<file path="src/rtl/hazard_tracker.sv">
// hazard_tracker: carries decoded register fields through ID/EX, EX/MEM and
// MEM/WB, feeds the forwarding unit, and raises stall/freeze for hazards
// that forwarding cannot cover (load-use, memory wait, branch flush).
// Optional feature macro: HAZARD_STATS_EN (builds the stall_cycles counter;
// otherwise stall_cycles is tied to 0).
module hazard_tracker #(
  parameter int MAX_WAIT = 15
) (
  input  logic       clk,
  input  logic       rst_n,
  input  logic       ID_valid,
  input  logic [4:0] ID_rs,
  input  logic [4:0] ID_rt,
  input  logic [4:0] ID_rd,
  input  logic       ID_RegWrite,
  input  logic       ID_MemRead,
  input  logic       branch_flush,
  input  logic       mem_ready,
  output logic [4:0] ID_EX_rs,
  output logic [4:0] ID_EX_rt,
  output logic [4:0] EX_MEM_rd,
  output logic [4:0] MEM_WB_rd,
  output logic       EX_MEM_RegWrite,
  output logic       MEM_WB_RegWrite,
  output logic       stall,
  output logic       freeze,
  output logic       mem_error,
  output logic [15:0] stall_cycles
);

  localparam logic [7:0] MAX_W = 8'(MAX_WAIT);

  typedef enum logic {RUN = 1'b0, MEM_WAIT = 1'b1} state_t;

  // Stage registers and their next values
  logic [4:0] idex_rs_reg, idex_rt_reg, idex_rd_reg;
  logic       idex_rw_reg, idex_mr_reg;
  logic [4:0] exmem_rd_reg;
  logic       exmem_rw_reg, exmem_mr_reg;
  logic [4:0] memwb_rd_reg;
  logic       memwb_rw_reg;

  logic [4:0] idex_rs_next, idex_rt_next, idex_rd_next;
  logic       idex_rw_next, idex_mr_next;
  logic [4:0] exmem_rd_next;
  logic       exmem_rw_next, exmem_mr_next;
  logic [4:0] memwb_rd_next;
  logic       memwb_rw_next;

  state_t     state_reg, state_next;
  logic [7:0] wait_cnt_reg, wait_cnt_next;
  logic       mem_error_reg, mem_error_next;

  logic load_use;
  logic load_use_stall;
  logic mem_wait;

  // Hazard detection: a load in EX whose destination is read by the ID instruction
  always_comb begin
    load_use = ID_valid && idex_mr_reg && idex_rw_reg && (idex_rd_reg != 5'd0) &&
               ((idex_rd_reg == ID_rs) || (idex_rd_reg == ID_rt));
    mem_wait = exmem_mr_reg && !mem_ready;
    // A taken branch squashes the dependent instruction, so no stall is needed
    load_use_stall = load_use && !branch_flush;
  end

  // Stage-register next values, priority: freeze, flush, load-use, advance
  always_comb begin
    idex_rs_next  = idex_rs_reg;
    idex_rt_next  = idex_rt_reg;
    idex_rd_next  = idex_rd_reg;
    idex_rw_next  = idex_rw_reg;
    idex_mr_next  = idex_mr_reg;
    exmem_rd_next = exmem_rd_reg;
    exmem_rw_next = exmem_rw_reg;
    exmem_mr_next = exmem_mr_reg;
    memwb_rd_next = memwb_rd_reg;
    memwb_rw_next = memwb_rw_reg;
    if (!mem_wait) begin
      exmem_rd_next = idex_rd_reg;
      exmem_rw_next = idex_rw_reg;
      exmem_mr_next = idex_mr_reg;
      memwb_rd_next = exmem_rd_reg;
      memwb_rw_next = exmem_rw_reg;
      if (branch_flush || load_use || !ID_valid) begin
        idex_rs_next = 5'd0;
        idex_rt_next = 5'd0;
        idex_rd_next = 5'd0;
        idex_rw_next = 1'b0;
        idex_mr_next = 1'b0;
      end else begin
        idex_rs_next = ID_rs;
        idex_rt_next = ID_rt;
        idex_rd_next = ID_rd;
        // r0 is never a write target, so forwarding never matches on it
        idex_rw_next = ID_RegWrite && (ID_rd != 5'd0);
        idex_mr_next = ID_MemRead;
      end
    end
  end

  // Stage registers
  always_ff @(posedge clk or negedge rst_n) begin
    if (!rst_n) begin
      idex_rs_reg  <= 5'd0;
      idex_rt_reg  <= 5'd0;
      idex_rd_reg  <= 5'd0;
      idex_rw_reg  <= 1'b0;
      idex_mr_reg  <= 1'b0;
      exmem_rd_reg <= 5'd0;
      exmem_rw_reg <= 1'b0;
      exmem_mr_reg <= 1'b0;
      memwb_rd_reg <= 5'd0;
      memwb_rw_reg <= 1'b0;
    end else begin
      idex_rs_reg  <= idex_rs_next;
      idex_rt_reg  <= idex_rt_next;
      idex_rd_reg  <= idex_rd_next;
      idex_rw_reg  <= idex_rw_next;
      idex_mr_reg  <= idex_mr_next;
      exmem_rd_reg <= exmem_rd_next;
      exmem_rw_reg <= exmem_rw_next;
      exmem_mr_reg <= exmem_mr_next;
      memwb_rd_reg <= memwb_rd_next;
      memwb_rw_reg <= memwb_rw_next;
    end
  end

  // Memory-wait FSM next state, wait counter and sticky error
  always_comb begin
    state_next     = state_reg;
    wait_cnt_next  = 8'd0;
    mem_error_next = mem_error_reg;
    case (state_reg)
      RUN:      if (mem_wait)  state_next = MEM_WAIT;
      MEM_WAIT: if (mem_ready) state_next = RUN;
      default:  state_next = RUN;
    endcase
    // Counts every cycle the load is held in MEM, including the first one
    // (which is still spent in RUN); idle RUN cycles keep it at zero.
    if (mem_wait) begin
      wait_cnt_next = (wait_cnt_reg >= MAX_W) ? MAX_W : wait_cnt_reg + 8'd1;
      if (wait_cnt_next == MAX_W) mem_error_next = 1'b1;
    end
  end

  // FSM state, counter and error registers
  always_ff @(posedge clk or negedge rst_n) begin
    if (!rst_n) begin
      state_reg     <= RUN;
      wait_cnt_reg  <= 8'd0;
      mem_error_reg <= 1'b0;
    end else begin
      state_reg     <= state_next;
      wait_cnt_reg  <= wait_cnt_next;
      mem_error_reg <= mem_error_next;
    end
  end

`ifdef HAZARD_STATS_EN
  logic [15:0] stall_cnt_reg;

  // Saturating count of cycles with stall asserted
  always_ff @(posedge clk or negedge rst_n) begin
    if (!rst_n) begin
      stall_cnt_reg <= 16'd0;
    end else if (stall && (stall_cnt_reg != 16'hFFFF)) begin
      stall_cnt_reg <= stall_cnt_reg + 16'd1;
    end
  end

  assign stall_cycles = stall_cnt_reg;
`else
  assign stall_cycles = 16'd0;
`endif

  assign freeze          = mem_wait;
  assign stall           = load_use_stall || mem_wait;
  assign mem_error       = mem_error_reg;
  assign ID_EX_rs        = idex_rs_reg;
  assign ID_EX_rt        = idex_rt_reg;
  assign EX_MEM_rd       = exmem_rd_reg;
  assign EX_MEM_RegWrite = exmem_rw_reg;
  assign MEM_WB_rd       = memwb_rd_reg;
  assign MEM_WB_RegWrite = memwb_rw_reg;

endmodule

</file>
<file path="config.mk">
export PLATFORM = ihp-sg13g2
export DESIGN_NAME = hazard_tracker
export DESIGN_NICKNAME = d
export VERILOG_FILES = /design/src/rtl/hazard_tracker.sv
export SDC_FILE = /design/constraint.sdc
export NUM_CORES = 1
export LEC_CHECK = 0
export BUFFER_PORTS_ARGS = -buffer_cell sg13g2_buf_1
export CORE_UTILIZATION = 40
export DETAILED_ROUTE_END_ITERATION = 6
export GPL_TIMING_DRIVEN = 0
export PLACE_DENSITY = 0.67
export SETUP_SLACK_MARGIN = 0.3
export SLEW_MARGIN = 20
export SYNTH_ARGS = -nofsm -noshare
export SYNTH_HDL_FRONTEND = slang
export SYNTH_SLANG_ARGS = --single-unit
</file>
<file path="constraint.sdc">
create_clock -name clk -period 2 [get_ports clk]
set_input_delay 0.1 -clock clk [delete_from_list [all_inputs] [get_ports clk]]
set_output_delay 0.1 -clock clk [all_outputs]
set_load 0.05 [all_outputs]
</file>
<file path="ihp-sg13g2_excerpts/config.mk">
# From ihp-sg13g2/config.mk (excerpt)
# A value set with ?= is a default, which the design's own settings replace.
export DONT_USE_CELLS += \
sg13g2_lgcp_1 \
sg13g2_sighold \
sg13g2_slgcp_1 \
sg13g2_dfrbp_2
export MIN_ROUTING_LAYER    ?= Metal2
export MAX_ROUTING_LAYER    ?= Metal5
</file>
<file path="ihp-sg13g2_excerpts/tech.lef">
# From ihp-sg13g2/lef/sg13g2_tech.lef (excerpt)
LAYER Metal1
  TYPE ROUTING ;
  DIRECTION HORIZONTAL ;
  PITCH 0.42 ;
  WIDTH 0.16 ;
END Metal1
LAYER Metal2
  TYPE ROUTING ;
  DIRECTION VERTICAL ;
  PITCH 0.48 ;
  WIDTH 0.20 ;
END Metal2
LAYER Metal3
  TYPE ROUTING ;
  DIRECTION HORIZONTAL ;
  PITCH 0.42 ;
  WIDTH 0.20 ;
END Metal3
LAYER Metal4
  TYPE ROUTING ;
  DIRECTION VERTICAL ;
  PITCH 0.48 ;
  WIDTH 0.20 ;
END Metal4
LAYER Metal5
  TYPE ROUTING ;
  DIRECTION HORIZONTAL ;
  PITCH 0.42 ;
  WIDTH 0.20 ;
END Metal5
# From ihp-sg13g2/lef/sg13g2_stdcell.lef (excerpt)
SITE CoreSite
  CLASS CORE ;
  SIZE 0.48 BY 3.78 ;
END CoreSite
</file>
<file path="ihp-sg13g2_excerpts/setRC.tcl">
# From ihp-sg13g2/setRC.tcl (excerpt)
# kohm/um and pF/um, for estimates until the routed wires are extracted.
set_layer_rc -layer Metal2 -resistance 2.53519E-03 -capacitance 1.69121E-04
set_layer_rc -layer Metal3 -resistance 1.54329E-03 -capacitance 1.82832E-04
set_layer_rc -layer Metal4 -resistance 6.31424E-04 -capacitance 1.66454E-04
set_layer_rc -layer Metal5 -resistance 6.84051E-04 -capacitance 8.57431E-05
set_wire_rc -signal -resistance 2.07259E-03 -capacitance 1.73072E-04
set_wire_rc -clock -resistance 2.48603E-03 -capacitance 1.44812E-04
</file>
<file path="ihp-sg13g2_excerpts/cells.lib">
/* Excerpt of the cell library that the flow read, with its values unchanged. It holds, for a
   selection of cell families, the type with the most total area after synthesis (run 1). Some cells
   of the worst setup path after layout (run 1) are included. Some of that path's arcs have their
   delay table, with only the index points near the path's slews and loads. Where several tables fit
   an arc's edges, the slowest sets its delay; tables that set no delay on this path are left out.
   Other cells, attributes and tables are omitted. */
/* ihp-sg13g2/lib/sg13g2_stdcell_typ_1p20V_25C.lib */
library (sg13g2_stdcell_typ_1p20V_25C) {
  delay_model : table_lookup;
  capacitive_load_unit (1,pf);
  leakage_power_unit : "1pW";
  time_unit : "1ns";
  voltage_unit : "1V";
  input_threshold_pct_fall : 50;
  input_threshold_pct_rise : 50;
  nom_temperature : 25;
  nom_voltage : 1.2;
  output_threshold_pct_fall : 50;
  output_threshold_pct_rise : 50;
  slew_lower_threshold_pct_fall : 20;
  slew_lower_threshold_pct_rise : 20;
  slew_upper_threshold_pct_fall : 80;
  slew_upper_threshold_pct_rise : 80;
  operating_conditions (sg13g2_stdcell_typ_1p20V_25C) {
    process : 1;
    temperature : 25;
    voltage : 1.2;
  }
  lu_table_template (TIMING_DELAY_7x7ds1) {
    variable_1 : input_net_transition;
    variable_2 : total_output_net_capacitance;
  }
  cell (sg13g2_a21oi_2) {
    area : 14.5152;
    pin (Y) {
      direction : "output";
      function : "!((A1*A2)+B1)";
      max_capacitance : 0.6;
      timing () {
        related_pin : "A2";
        timing_sense : negative_unate;
        timing_type : combinational;
        cell_rise (TIMING_DELAY_7x7ds1) {
          index_1 ("0.0186, 0.0966");
          index_2 ("0.001, 0.0468");
          values ( \
            "0.0509954, 0.185723", \
            "0.0785486, 0.218856" \
          );
        }
      }
    }
    pin (A1) {
      direction : "input";
      capacitance : 0.00581304;
    }
    pin (A2) {
      direction : "input";
      capacitance : 0.00608028;
    }
    pin (B1) {
      direction : "input";
      capacitance : 0.00564011;
    }
  }
  cell (sg13g2_buf_1) {
    area : 7.2576;
    pin (X) {
      direction : "output";
      function : "A";
      max_capacitance : 0.3;
      timing () {
        related_pin : "A";
        timing_sense : positive_unate;
        timing_type : combinational;
        cell_rise (TIMING_DELAY_7x7ds1) {
          index_1 ("0.0186, 0.0966");
          index_2 ("0.039, 0.0648");
          values ( \
            "0.158891, 0.230819", \
            "0.192875, 0.26469" \
          );
        }
      }
    }
    pin (A) {
      direction : "input";
      capacitance : 0.00226339;
    }
  }
  cell (sg13g2_dfrbpq_1) {
    area : 48.9888;
    cell_leakage_power : 510.516;
    pin (Q) {
      direction : "output";
      function : "IQ";
      max_capacitance : 0.3;
      timing () {
        related_pin : "CLK";
        timing_sense : non_unate;
        timing_type : rising_edge;
        cell_fall (TIMING_DELAY_7x7ds1) {
          index_1 ("0.0186, 0.0966");
          index_2 ("0.001, 0.0234, 0.039");
          values ( \
            "0.154285, 0.209118, 0.243731", \
            "0.191894, 0.246853, 0.281603" \
          );
        }
      }
    }
    pin (CLK) {
      direction : "input";
      capacitance : 0.00276968;
    }
    pin (D) {
      direction : "input";
      capacitance : 0.00141962;
    }
    pin (RESET_B) {
      direction : "input";
      capacitance : 0.00508666;
    }
    ff (IQ,IQN) {
      clear : "RESET_B'";
      clocked_on : "CLK";
      next_state : "D";
    }
  }
  cell (sg13g2_mux2_1) {
    area : 18.144;
    cell_leakage_power : 246.339;
    pin (X) {
      direction : "output";
      function : "(!S*A0)+(S*A1)";
      max_capacitance : 0.3;
    }
    pin (A0) {
      direction : "input";
      capacitance : 0.00278055;
    }
    pin (A1) {
      direction : "input";
      capacitance : 0.00288461;
    }
    pin (S) {
      direction : "input";
      capacitance : 0.00505031;
    }
  }
  cell (sg13g2_nand2_1) {
    area : 7.2576;
    cell_leakage_power : 81.2456;
    pin (Y) {
      direction : "output";
      function : "!(A*B)";
      max_capacitance : 0.3;
    }
    pin (A) {
      direction : "input";
      capacitance : 0.00288593;
    }
    pin (B) {
      direction : "input";
      capacitance : 0.00297812;
    }
  }
  cell (sg13g2_nand3_1) {
    area : 9.072;
    pin (Y) {
      direction : "output";
      function : "!(A*B*C)";
      max_capacitance : 0.3;
      timing () {
        related_pin : "A";
        timing_sense : negative_unate;
        timing_type : combinational;
        cell_fall (TIMING_DELAY_7x7ds1) {
          index_1 ("0.0186, 0.0966");
          index_2 ("0.001, 0.0234");
          values ( \
            "0.0439296, 0.180243", \
            "0.0694206, 0.217081" \
          );
        }
      }
    }
    pin (A) {
      direction : "input";
      capacitance : 0.00287977;
    }
    pin (B) {
      direction : "input";
      capacitance : 0.00300949;
    }
    pin (C) {
      direction : "input";
      capacitance : 0.00297917;
    }
  }
  cell (sg13g2_nor3_2) {
    area : 16.3296;
    pin (Y) {
      direction : "output";
      function : "!(A+B+C)";
      max_capacitance : 0.6;
      timing () {
        related_pin : "A";
        timing_sense : negative_unate;
        timing_type : combinational;
        cell_rise (TIMING_DELAY_7x7ds1) {
          index_1 ("0.0186, 0.0966, 0.174");
          index_2 ("0.001, 0.0468");
          values ( \
            "0.0698204, 0.274513", \
            "0.0948904, 0.301871", \
            "0.109775, 0.323608" \
          );
        }
      }
    }
    pin (A) {
      direction : "input";
      capacitance : 0.00575969;
    }
    pin (B) {
      direction : "input";
      capacitance : 0.0057518;
    }
    pin (C) {
      direction : "input";
      capacitance : 0.00557185;
    }
  }
  cell (sg13g2_o21ai_1) {
    area : 9.072;
    cell_leakage_power : 126.64;
    pin (Y) {
      direction : "output";
      function : "!((A1+A2)*B1)";
      max_capacitance : 0.3;
    }
    pin (A1) {
      direction : "input";
      capacitance : 0.00337155;
    }
    pin (A2) {
      direction : "input";
      capacitance : 0.0033406;
    }
    pin (B1) {
      direction : "input";
      capacitance : 0.00320963;
    }
  }
  cell (sg13g2_xor2_1) {
    area : 14.5152;
    pin (X) {
      direction : "output";
      function : "(A^B)";
      max_capacitance : 0.3;
      timing () {
        related_pin : "B";
        timing_sense : positive_unate;
        timing_type : combinational;
        when : "!A";
        cell_fall (TIMING_DELAY_7x7ds1) {
          index_1 ("0.0966, 0.174");
          index_2 ("0.001, 0.0234, 0.039");
          values ( \
            "0.112178, 0.174534, 0.210026", \
            "0.133433, 0.197358, 0.233275" \
          );
        }
      }
    }
    pin (A) {
      direction : "input";
      capacitance : 0.00574527;
    }
    pin (B) {
      direction : "input";
      capacitance : 0.00513561;
    }
  }
}
</file>
Use of the excerpt's cells after synthesis (run 1):

Cells by type
* dfrbpq_1: number 35, total area 1714.6 µm²
* nand2_1: number 34, total area 246.8 µm²
* mux2_1: number 11, total area 199.6 µm²
* o21ai_1: number 19, total area 172.4 µm²
* buf_1: number 17, total area 123.4 µm²
* xor2_1: number 6, total area 87.1 µm²
* nand3_1: number 5, total area 45.4 µm²
* nor3_2: number 2, total area 32.7 µm²
* a21oi_2: number 1, total area 14.5 µm²
* other types (14): number 32, total area 328.4 µm²
* all cells: number 162, total area 2964.7 µm²

Slew, load and delay along the final worst setup path (run 1):

Extracted parasitics: loads include the wires, and delays are computed at the effective capacitance, not at the whole load.

* kind: flip-flop to output port
* launch clock arrival: 0.2171 ns

Arc by arc
* dfrbpq_1: pins CLK->Q, transitions rise->fall, wire delay to the input 0.0000 ns, input slew 0.0401 ns, output load 0.0320 pF, cell delay 0.2384 ns
* xor2_1: pins B->X, transitions fall->fall, wire delay to the input 0.0004 ns, input slew 0.1036 ns, output load 0.0068 pF, cell delay 0.1304 ns
* nor3_2: pins A->Y, transitions fall->rise, wire delay to the input 0.0001 ns, input slew 0.0765 ns, output load 0.0051 pF, cell delay 0.1069 ns
* nand3_1: pins A->Y, transitions rise->fall, wire delay to the input 0.0000 ns, input slew 0.0748 ns, output load 0.0078 pF, cell delay 0.1060 ns
* a21oi_2: pins A2->Y, transitions fall->rise, wire delay to the input 0.0001 ns, input slew 0.0920 ns, output load 0.0071 pF, cell delay 0.0955 ns
* buf_1: pins A->X, transitions rise->rise, wire delay to the input 0.0000 ns, input slew 0.0694 ns, output load 0.0452 pF, cell delay 0.1978 ns
* a21o_1: pins A2->X, transitions rise->rise, wire delay to the input 0.0004 ns, input slew 0.1890 ns, output load 0.0044 pF, cell delay 0.1567 ns
* buf_1: pins A->X, transitions rise->rise, wire delay to the input 0.0000 ns, input slew 0.0364 ns, output load 0.0526 pF, cell delay 0.2041 ns

* arrival time: 1.4548 ns
* required time: 1.9000 ns
* path slack: 0.4452 ns

==> metrics, run 1 <==
outcome=finished, final reports clean; total vias in the final route=1,252; gate family responsible for the most delay along the worst path=buffers and inverters; floorplan die width=121 um; type of the setup path with the least slack=flop to output port; Clk Tree Root Cell=sg13g2_buf_4; final-report max-slew violation count=0; Post-Place Cells=234; number of global-route vias before repair=1,436; die footprint=14,700 um^2; Mapped Avg Cell Area=18.3 um^2; clock period minus final worst setup slack=1.55 ns; wire length of the first global-routing pass=9.16 mm; placement row count=22; kind of path behind the tightest hold check=input port to flop; via/cell ratio=5.05; Avg WL per Cell=23.9 um; Initial Utilization=41.7%; Combinational Power Share=12.2%; max-capacitance violation count=0; slowest cell on the critical path=sg13g2_dfrbpq_1; Final #Nets=267; total inserted antenna cells=0; largest buffer count on any clock path=2; cells taking the most area after synthesis=sg13g2_dfrbpq_1, sg13g2_nand2_1, sg13g2_mux2_1; Critical Path AT=1.45 ns; gate count after technology mapping=162; final worst-path cycle share=77.7%; Cell Count, Final, Fillers Out=248; total wirelength of the detailed-routed design=5.93 mm; DRC marker count from the first detailed-route iteration=52; setup repair after global routing missed its margin=no; worst clock skew=0.00190 ns; Switching Fraction=20.2%; number of distinct library cells after synthesis=23; sort of element at the start of the critical path=flop; number of buffers created by CTS=9; number of clock sinks=35; most frequently used flop master after synthesis=sg13g2_dfrbpq_1; y dimension of the die=121 um; final weighted congestion of routability-driven global placement=0.530; clock-pin slew of the registers on the worst-case setup and hold paths=0.04 ns; I/O Pins=63; endpoint kind of the worst setup timing path=output port; Sum Neg Setup Slack=0 ns; area overhead of the layout relative to synthesis=22.9%; CTS H-Tree Depth=3; Resize count post-CTS=0; internal cell power=1220 uW; post-synth design cell area=2960 um^2; GR Overflow Total=0; hold violation total from the final report=0; critical path's most frequent cell=sg13g2_buf_1; max frequency=643 MHz; proportion of layout cells with a drive suffix above 1=7.26%; worst-path maximum fanout=8; inserted tap cell count=0; Buf/Inv on CP=2; Final ANT Viol Nets=0; peak supply drop=0.00171 V; setup-violating endpoint count in the final report=0; power per unit of standard cell area=418 nW/um^2; power share of the sequential group=66.0%; Clk pwr share=21.8%; library cell occupying the most area in the post-synthesis netlist=sg13g2_dfrbpq_1; Port Buffers=46; worst slew pin tran=0.233 ns; remaining routing DRC violations=0; area of the multi-input gates=1030 um^2; total of warnings raised by yosys=1; flip-flop and latch count after synthesis=35; Worst-Skew Late Latency=0.22 ns; pin count of the biggest net entering global routing=9; sequential cell area fraction in the yosys report=57.8%; global-route usage over all layers=5.94%; number of detailed-route iterations in the first pass=4; clock tree from TritonCTS=built; Setup Fix Bufs, Post-CTS=0; reported net switching power=308 uW; max-fanout violation count=0; Static Leak=0.231 uW; Core Area=7110 um^2; share of the synthesized area in the top cell type=57.8%; headroom to the max-slew limit=90.7%; antenna violations before repair=0; critical path data required time=1.90 ns; biggest cell delay along the critical path=0.24 ns; total power of the final layout=1520 uW; half-perimeter wire length after detailed placement=4.70 mm; Sequential Area=1710 um^2; CTS hold repair buffers=0; cell-by-cell trace of the critical path=xor2_1, nor3_2, nand3_1, a21oi_2, buf_1, a21o_1, buf_1; fillers=416
[cells in the mapped netlist (2+ instances only)]
| cell | count |
|---|---|
| sg13g2_a21oi_1 | 4 |
| sg13g2_mux2_1 | 11 |
| sg13g2_nor3_1 | 2 |
| sg13g2_buf_2 | 4 |
| sg13g2_nor3_2 | 2 |
| sg13g2_nand2b_1 | 4 |
| sg13g2_xnor2_1 | 4 |
| sg13g2_xor2_1 | 6 |
| sg13g2_o21ai_1 | 19 |
| sg13g2_nor4_1 | 2 |
| sg13g2_nand2_1 | 34 |
| sg13g2_dfrbpq_1 | 35 |
| sg13g2_buf_1 | 17 |
| sg13g2_inv_1 | 5 |
| sg13g2_nand3_1 | 5 |
[cell families (layout without fill, tap and decap cells)]
| kind of cell | Yosys count | after routing | synth area share [%] |
|---|---|---|---|
| xor gates and xnor gates | 10 | 10 | 4.90 |
| AOI/OAI and AO/OA | 25 | 25 | 7.96 |
| and+or+nand+nor | 52 | 52 | 14.6 |
| other | 1 | 16 | 0.245 |
| buffers and inverters | 27 | 98 | 7.10 |
| DFF | 35 | 35 | 57.8 |
| muxes | 12 | 12 | 7.41 |
[tightest hold or removal path, stage by stage]
cell and delay [ns]:
sg13g2_buf_1 0.05, sg13g2_nand2_1 0.03, sg13g2_o21ai_1 0.05
[through the flow]
| stage | setup slack (ns) | area, um^2 | hold WS (ns) | utilization (%) |
|---|---|---|---|---|
| 3_5_place_dp | 0.580 | 3490 | 0.271 | 49.1 |
| 3_3_place_gp | 0.716 | 3410 | 0.267 | 48.0 |
| 2_1_floorplan | 0.945 | 3070 | 0.197 | - |
| 6_report | 0.445 | 3650 | 0.0421 | 51.3 |
| 5_1_grt | 0.311 | 3650 | 0.0384 | 51.3 |
| 4_1_cts | 0.417 | 3650 | 0.0335 | 51.3 |
[final cells by class]
class / instances / area share, %
inverter: 5 / 0.747
clock buffer: 9 / 3.58
buffer: 22 / 5.03
tie: 16 / 3.19
timing repair buffer: 57 / 11.3
clock inverter: 5 / 0.747
multi-input combinational: 99 / 28.3
sequential: 35 / 47.0
[cells in the final DEF, fill, tap and decap left out, types with 2 or more instances in the layout]
cell / n
sg13g2_xnor2_1: 4
sg13g2_tielo: 16
sg13g2_a21oi_1: 4
sg13g2_buf_4: 9
sg13g2_nor3_2: 2
sg13g2_mux2_1: 11
sg13g2_nand3_1: 5
sg13g2_xor2_1: 6
sg13g2_buf_2: 4
sg13g2_dfrbpq_1: 35
sg13g2_o21ai_1: 19
sg13g2_buf_1: 74
sg13g2_inv_1: 10
sg13g2_nand2_1: 34
sg13g2_nor3_1: 2
sg13g2_nor4_1: 2
sg13g2_nand2b_1: 4
[power by group through the flow]
stage,logic [uW],clock network (uW),registers (uW)
2_1_floorplan,89.0,0,1060
5_1_grt,201,370,1010
6_report,185,332,1010
3_5_place_dp,186,0,1020
4_1_cts,186,341,1010
3_3_place_gp,180,0,1020
[metal layers]
layer   part of all wire (%)  up-vias  routed length (um)  track usage [%]
Metal3                    48        6                2850             10.3
Metal2                    51      544                3050             13.8
Metal1                     -      702                   -                -
Metal4                  0.46        0                  27                0
Metal5                     0        -                   0                0
[path summary, 6_finish.rpt]
kind                            cells after the start  slack [ns]           end           start
worst min-delay path                                3        0.04   idex_mr_reg      ID_MemRead
worst max-delay path                                7        0.45         stall  idex_rd_reg[1]
worst max register to register                      8        0.58   ID_EX_rt[1]  idex_rd_reg[1]
min in group asynchronous                           2        0.30  MEM_WB_rd[4]           rst_n
worst min register to register                      2        0.28     mem_error       mem_error
max in group asynchronous                           3        1.40     mem_error           rst_n
Power figures use the tool's default switching activity.
==> inputs of run 2 (changes only) <==
Settings changed: PLACE_DENSITY 0.67 to 0.7.
Clock period 2 ns to 1.4 ns, I/O delays scaled along.
==> run 2 against run 1 <==
Effect of this change: non-clock buffer count is 20 higher; design area is 7.2% higher; clock skew up 0.0023 ns; register-to-register slack worse by 0.37 ns; critical endpoint unchanged; largest cell class unchanged; highest routed layer unchanged.
==> metrics, run 2 (synthesis results as in run 1) <==
Final #Nets=287; max-fanout violation count=0; total wirelength of the detailed-routed design=6.50 mm; proportion of layout cells with a drive suffix above 1=12.3%; power per unit of standard cell area=566 nW/um^2; total power of the final layout=2210 uW; clock period minus final worst setup slack=1.28 ns; total inserted antenna cells=0; largest buffer count on any clock path=2; Worst-Skew Late Latency=0.23 ns; Core Area=7110 um^2; hold violation total from the final report=0; worst clock skew=0.00422 ns; sort of element at the start of the critical path=flop; endpoint kind of the worst setup timing path=output port; inserted tap cell count=0; worst-path maximum fanout=4; global-route usage over all layers=6.62%; worst slew pin tran=0.245 ns; number of clock sinks=35; die footprint=14,700 um^2; y dimension of the die=121 um; Reg2Reg Setup Slack=0.21 ns; max-capacitance violation count=0; Final ANT Viol Nets=0; setup-violating endpoint count in the final report=0; outcome=finished, final reports clean; peak supply drop=0.00535 V; Clk Tree Root Cell=sg13g2_buf_4; final weighted congestion of routability-driven global placement=0.511; type of the setup path with the least slack=flop to output port; Sum Neg Setup Slack=0 ns; number of buffers created by CTS=9; area overhead of the layout relative to synthesis=31.8%; half-perimeter wire length after detailed placement=4.80 mm; share of the core filled with cells in the final layout=55.0%; final-report max-slew violation count=0; clock-pin slew of the registers on the worst-case setup and hold paths=0.04 ns; total vias in the final route=1,369; remaining routing DRC violations=0; Static Leak=0.217 uW; most frequent cells in the layout=sg13g2_buf_1, sg13g2_nand2_1, sg13g2_dfrbpq_1, sg13g2_o21ai_1, sg13g2_tielo; max frequency=781 MHz; Post-Place Cells=234; leading cell type in the layout, fill and taps excluded=sg13g2_buf_1; critical path data required time=1.33 ns; antenna violations before repair=0; DRC marker count from the first detailed-route iteration=57; placement row count=22; pin count of the biggest net entering global routing=9; headroom to the max-slew limit=90.2%; Cell Count, Final, Fillers Out=268; number of detailed-route iterations in the first pass=4; clock tree from TritonCTS=built; kind of path behind the tightest hold check=input port to flop; final worst-path cycle share=91.4%; I/O Pins=63; CTS H-Tree Depth=3; Avg WL per Cell=24.3 um; floorplan die width=121 um; setup repair after global routing missed its margin=yes; Initial Utilization=41.7%; Critical Path AT=1.21 ns; via/cell ratio=5.11; fillers=416; number of global-route vias before repair=1,494; GR Overflow Total=0; wire length of the first global-routing pass=10.0 mm; Port Buffers=46
run 2: changes by cell type in the layout (fill, tap and decap cells not counted), sizes merged:
cell	before	now
buf	88	106
dlygate4sd3	0	2
run 2: path summary, 6_finish.rpt:
kind / startpoint / to / cells past startpoint
setup / recovery: idex_rd_reg[2] / stall / 7
max in group asynchronous: rst_n / EX_MEM_rd[2] / 3
min in group asynchronous: rst_n / ID_EX_rt[0] / 2
hold / removal: ID_rd[0] / idex_rd_reg[0] / 3
hold reg to reg: mem_error / mem_error / 2
setup reg to reg: idex_rd_reg[2] / ID_EX_rs[2] / 9
run 2: layout make-up:
cell class                 count  area [um^2]  area share (%)
inverter                       5         29.0           0.743
clock buffer                   9          131            3.34
sequential                    35         1720            44.1
multi-input combinational     99         1030            26.4
tie                           16          116            2.97
buffer                        22          183            4.69
timing repair buffer          77          666            17.0
clock inverter                 5         27.2           0.696
run 2: critical path, stage by stage, from the launching register on:
cell             delay, ns
sg13g2_dfrbpq_2       0.21
sg13g2_xor2_1         0.11
sg13g2_nor3_2         0.10
sg13g2_nand3_1        0.14
sg13g2_a21oi_2        0.12
sg13g2_buf_8          0.10
sg13g2_a21o_1         0.12
sg13g2_buf_8          0.10
run 2: repair_timing:
action | in CTS | in global routing
pin swaps | 5 | 2
hold buffers | 0 | 2
setup endpoints to repair | 26 | 16
gates resized for setup | 16 | 8
cloned | 0 | 0
setup buffers | 15 | 3
hold endpoints to repair | 0 | 2
run 2: per-stage QoR:
step	hold WS [ns]	instance area, um^2	setup WS (ns)
finish	0.0264	3910	0.120
global route	0.0139	3910	0.0414
CTS	0.00338	3810	0.157
detailed placement	0.249	3490	-0.0339
global placement	0.237	3410	0.122
floorplan	0.167	3070	0.375
run 2: power by group:
group / internal (uW) / switching (uW)
Combinational: 93.7 / 198
Clock: 246 / 236
Sequential: 1420 / 22.4
Total: 1750 / 456
run 2: metal layers:
layer | global-route usage (%) | wire [um] | part of all wire, %
Metal5 | 0 | 0 | 0
Metal3 | 10.3 | 2840 | 44
Metal4 | 0.391 | 236 | 3.6
Metal2 | 16.6 | 3430 | 53
==> inputs of run 3 (changes only) <==
Settings changed: CORE_ASPECT_RATIO from default to 0.6, CORE_UTILIZATION 40 to 45, PLACE_DENSITY 0.7 to default, PLACE_DENSITY_LB_ADDON from default to 0.2.
==> run 3 against run 2 <==
Effect of this change: worst hold slack got worse by 0.0080 ns; critical path depth is 7 higher; clock skew up 0.00082 ns; design area rose by 0.84%; routed wire length increased by 0.95%; sequential share of layout area fell by 0.37 points; total power fell by 0.13%; clock-buffer cell count unchanged; final cell count up 3.7%.
==> metrics, run 3 (synthesis results as in run 1) <==
Avg WL per Cell=23.6 um; Worst-Skew Late Latency=0.22 ns; type of the setup path with the least slack=flop to flop; number of clock sinks=35; number of buffers created by CTS=9; pin count of the biggest net entering global routing=9; inserted tap cell count=0; Final ANT Viol Nets=0; die footprint=13,700 um^2; power share of the sequential group=65.1%; via/cell ratio=5.12; DRT Metal2 WL=3.16 mm; number of global-route vias before repair=1,505; Combinational Power Share=13.3%; final worst-path cycle share=95.1%; Reg2Reg Setup Slack=0.07 ns; largest buffer count on any clock path=2; final-report max-slew violation count=0; Sum Neg Setup Slack=0 ns; remaining routing DRC violations=0; amount of wire on Metal4 after detailed routing=155 um; Clk Tree Root Cell=sg13g2_buf_4; DRC marker count from the first detailed-route iteration=82; max-fanout violation count=0; Cells on Worst Hold Path=3; area overhead of the layout relative to synthesis=32.9%; CTS H-Tree Depth=3; hold violation total from the final report=0; worst-path maximum fanout=5; hold wc startpoint=ID_RegWrite; sort of element at the start of the critical path=flop; total vias in the final route=1,422; Port Buffers=46; clock-pin slew of the registers on the worst-case setup and hold paths=0.04 ns; wire length of the first global-routing pass=9.75 mm; max frequency=751 MHz; setup-violating endpoint count in the final report=0; total wirelength of the detailed-routed design=6.56 mm; fin worst setup slack=0.0684 ns; leading cell type in the layout, fill and taps excluded=sg13g2_buf_1; worst slew pin tran=0.239 ns; power per unit of standard cell area=560 nW/um^2; Final #Nets=297; reported net switching power=454 uW; half-perimeter wire length after detailed placement=4.84 mm; final weighted congestion of routability-driven global placement=0.524; y dimension of the die=97.9 um; share of the core filled with cells in the final layout=62.6%; hold-critical path endpoint=idex_rw_reg; Switching Fraction=20.5%; critical register-to-register path startpoint=idex_rd_reg[1]; worst clock skew=0.00504 ns; kind of path behind the tightest hold check=input port to flop; detailed-routed wire length on Metal3=3.25 mm; Register-to-Register Path Depth=14; outcome=finished, final reports clean; Initial Utilization=47.1%; critical path data required time=1.51 ns; antenna violations before repair=0; worst hold margin=0.0184 ns; total power of the final layout=2210 uW; placement row count=16; proportion of layout cells with a drive suffix above 1=10.4%; clock tree from TritonCTS=built; headroom to the max-slew limit=90.4%; Static Leak=0.168 uW; total inserted antenna cells=0; number of detailed-route iterations in the first pass=4; max-capacitance violation count=0; endpoint kind of the worst setup timing path=flop; Clk pwr share=21.6%; I/O Pins=63; most frequent cells in the layout=sg13g2_buf_1, sg13g2_nand2_1, sg13g2_dfrbpq_1, sg13g2_o21ai_1, sg13g2_tielo; clock period minus final worst setup slack=1.33 ns; peak supply drop=0.00537 V; Critical Path AT=1.44 ns; setup repair after global routing missed its margin=yes; Core Area=6300 um^2; global-route usage over all layers=6.69%; floorplan die width=140 um; terminus of the critical flop-to-flop path=EX_MEM_rd[1]; GR Overflow Total=0; internal cell power=1750 uW; setup slack after placement=-0.0367 ns
==> run 3: changes by cell type in the layout (fill, tap and decap cells not counted), sizes merged <==
cell and change:
buf +11, dlygate4sd3 -1
==> run 3: worst max-delay path, stage by stage (launching register included) <==
cell	delay [ns]
sg13g2_dfrbpq_2	0.22
sg13g2_buf_1	0.08
sg13g2_buf_1	0.07
sg13g2_buf_1	0.07
sg13g2_buf_1	0.08
sg13g2_buf_1	0.07
sg13g2_buf_1	0.07
sg13g2_buf_1	0.06
sg13g2_buf_1	0.06
sg13g2_buf_1	0.07
sg13g2_buf_1	0.08
sg13g2_buf_1	0.07
sg13g2_buf_1	0.06
sg13g2_buf_1	0.07
sg13g2_mux2_2	0.10
==> run 3: layout make-up <==
cell class | count | area [um^2]
fill | 323 | 2360
sequential | 35 | 1720
multi-input combinational | 99 | 1030
timing repair buffer | 87 | 699
buffer | 22 | 183
clock buffer | 9 | 131
tie | 16 | 116
inverter | 5 | 29.0
clock inverter | 5 | 27.2
==> run 3: timing repair <==
| action | CTS | global route |
|---|---|---|
| endpoints found under the hold margin | 0 | 1 |
| pin swaps | 4 | 3 |
| setup buffers | 9 | 19 |
| hold buffers | 0 | 1 |
| endpoints found under the setup margin | 26 | 14 |
| resized for setup | 15 | 2 |
==> run 3: metal layers <==
metal / share of wire, % / GRT usage (%) / vias to the layer above
Metal1: - / - / 767
Metal2: 48 / 14.9 / 622
Metal3: 49 / 12.1 / 33
Metal4: 2.4 / 0 / 0
Metal5: 0 / 0 / -
==> run 3: worst max-delay path by stage <==
stage	startpoint	endpoint	slack (ns)	depth (start not counted)
2_1_floorplan	idex_rd_reg[1]	stall	0.38	5
3_3_place_gp	idex_rd_reg[1]	stall	0.14	6
3_5_place_dp	idex_rd_reg[1]	ID_EX_rt[0]	-0.04	8
4_1_cts	idex_rd_reg[4]	stall	0.14	7
5_1_grt	idex_rd_reg[1]	EX_MEM_rd[1]	-0.01	14
6_report	idex_rd_reg[1]	EX_MEM_rd[1]	0.07	14
==> run 3: power groups by stage <==
stage	Combinational, uW	Clock, uW	Sequential (uW)
2_1_floorplan	127	0	1510
3_3_place_gp	258	0	1450
3_5_place_dp	267	0	1450
4_1_cts	277	492	1440
5_1_grt	316	533	1440
6_report	294	477	1440
==> run 3: metrics by stage <==
| step | cell area (um^2) | cells |
|---|---|---|
| after floorplan | 3070 | 177 |
| after detailed placement | 3490 | 235 |
| after global routing | 3940 | 278 |
| after global placement | 3410 | 223 |
| final | 3940 | 278 |
| after CTS | 3770 | 258 |
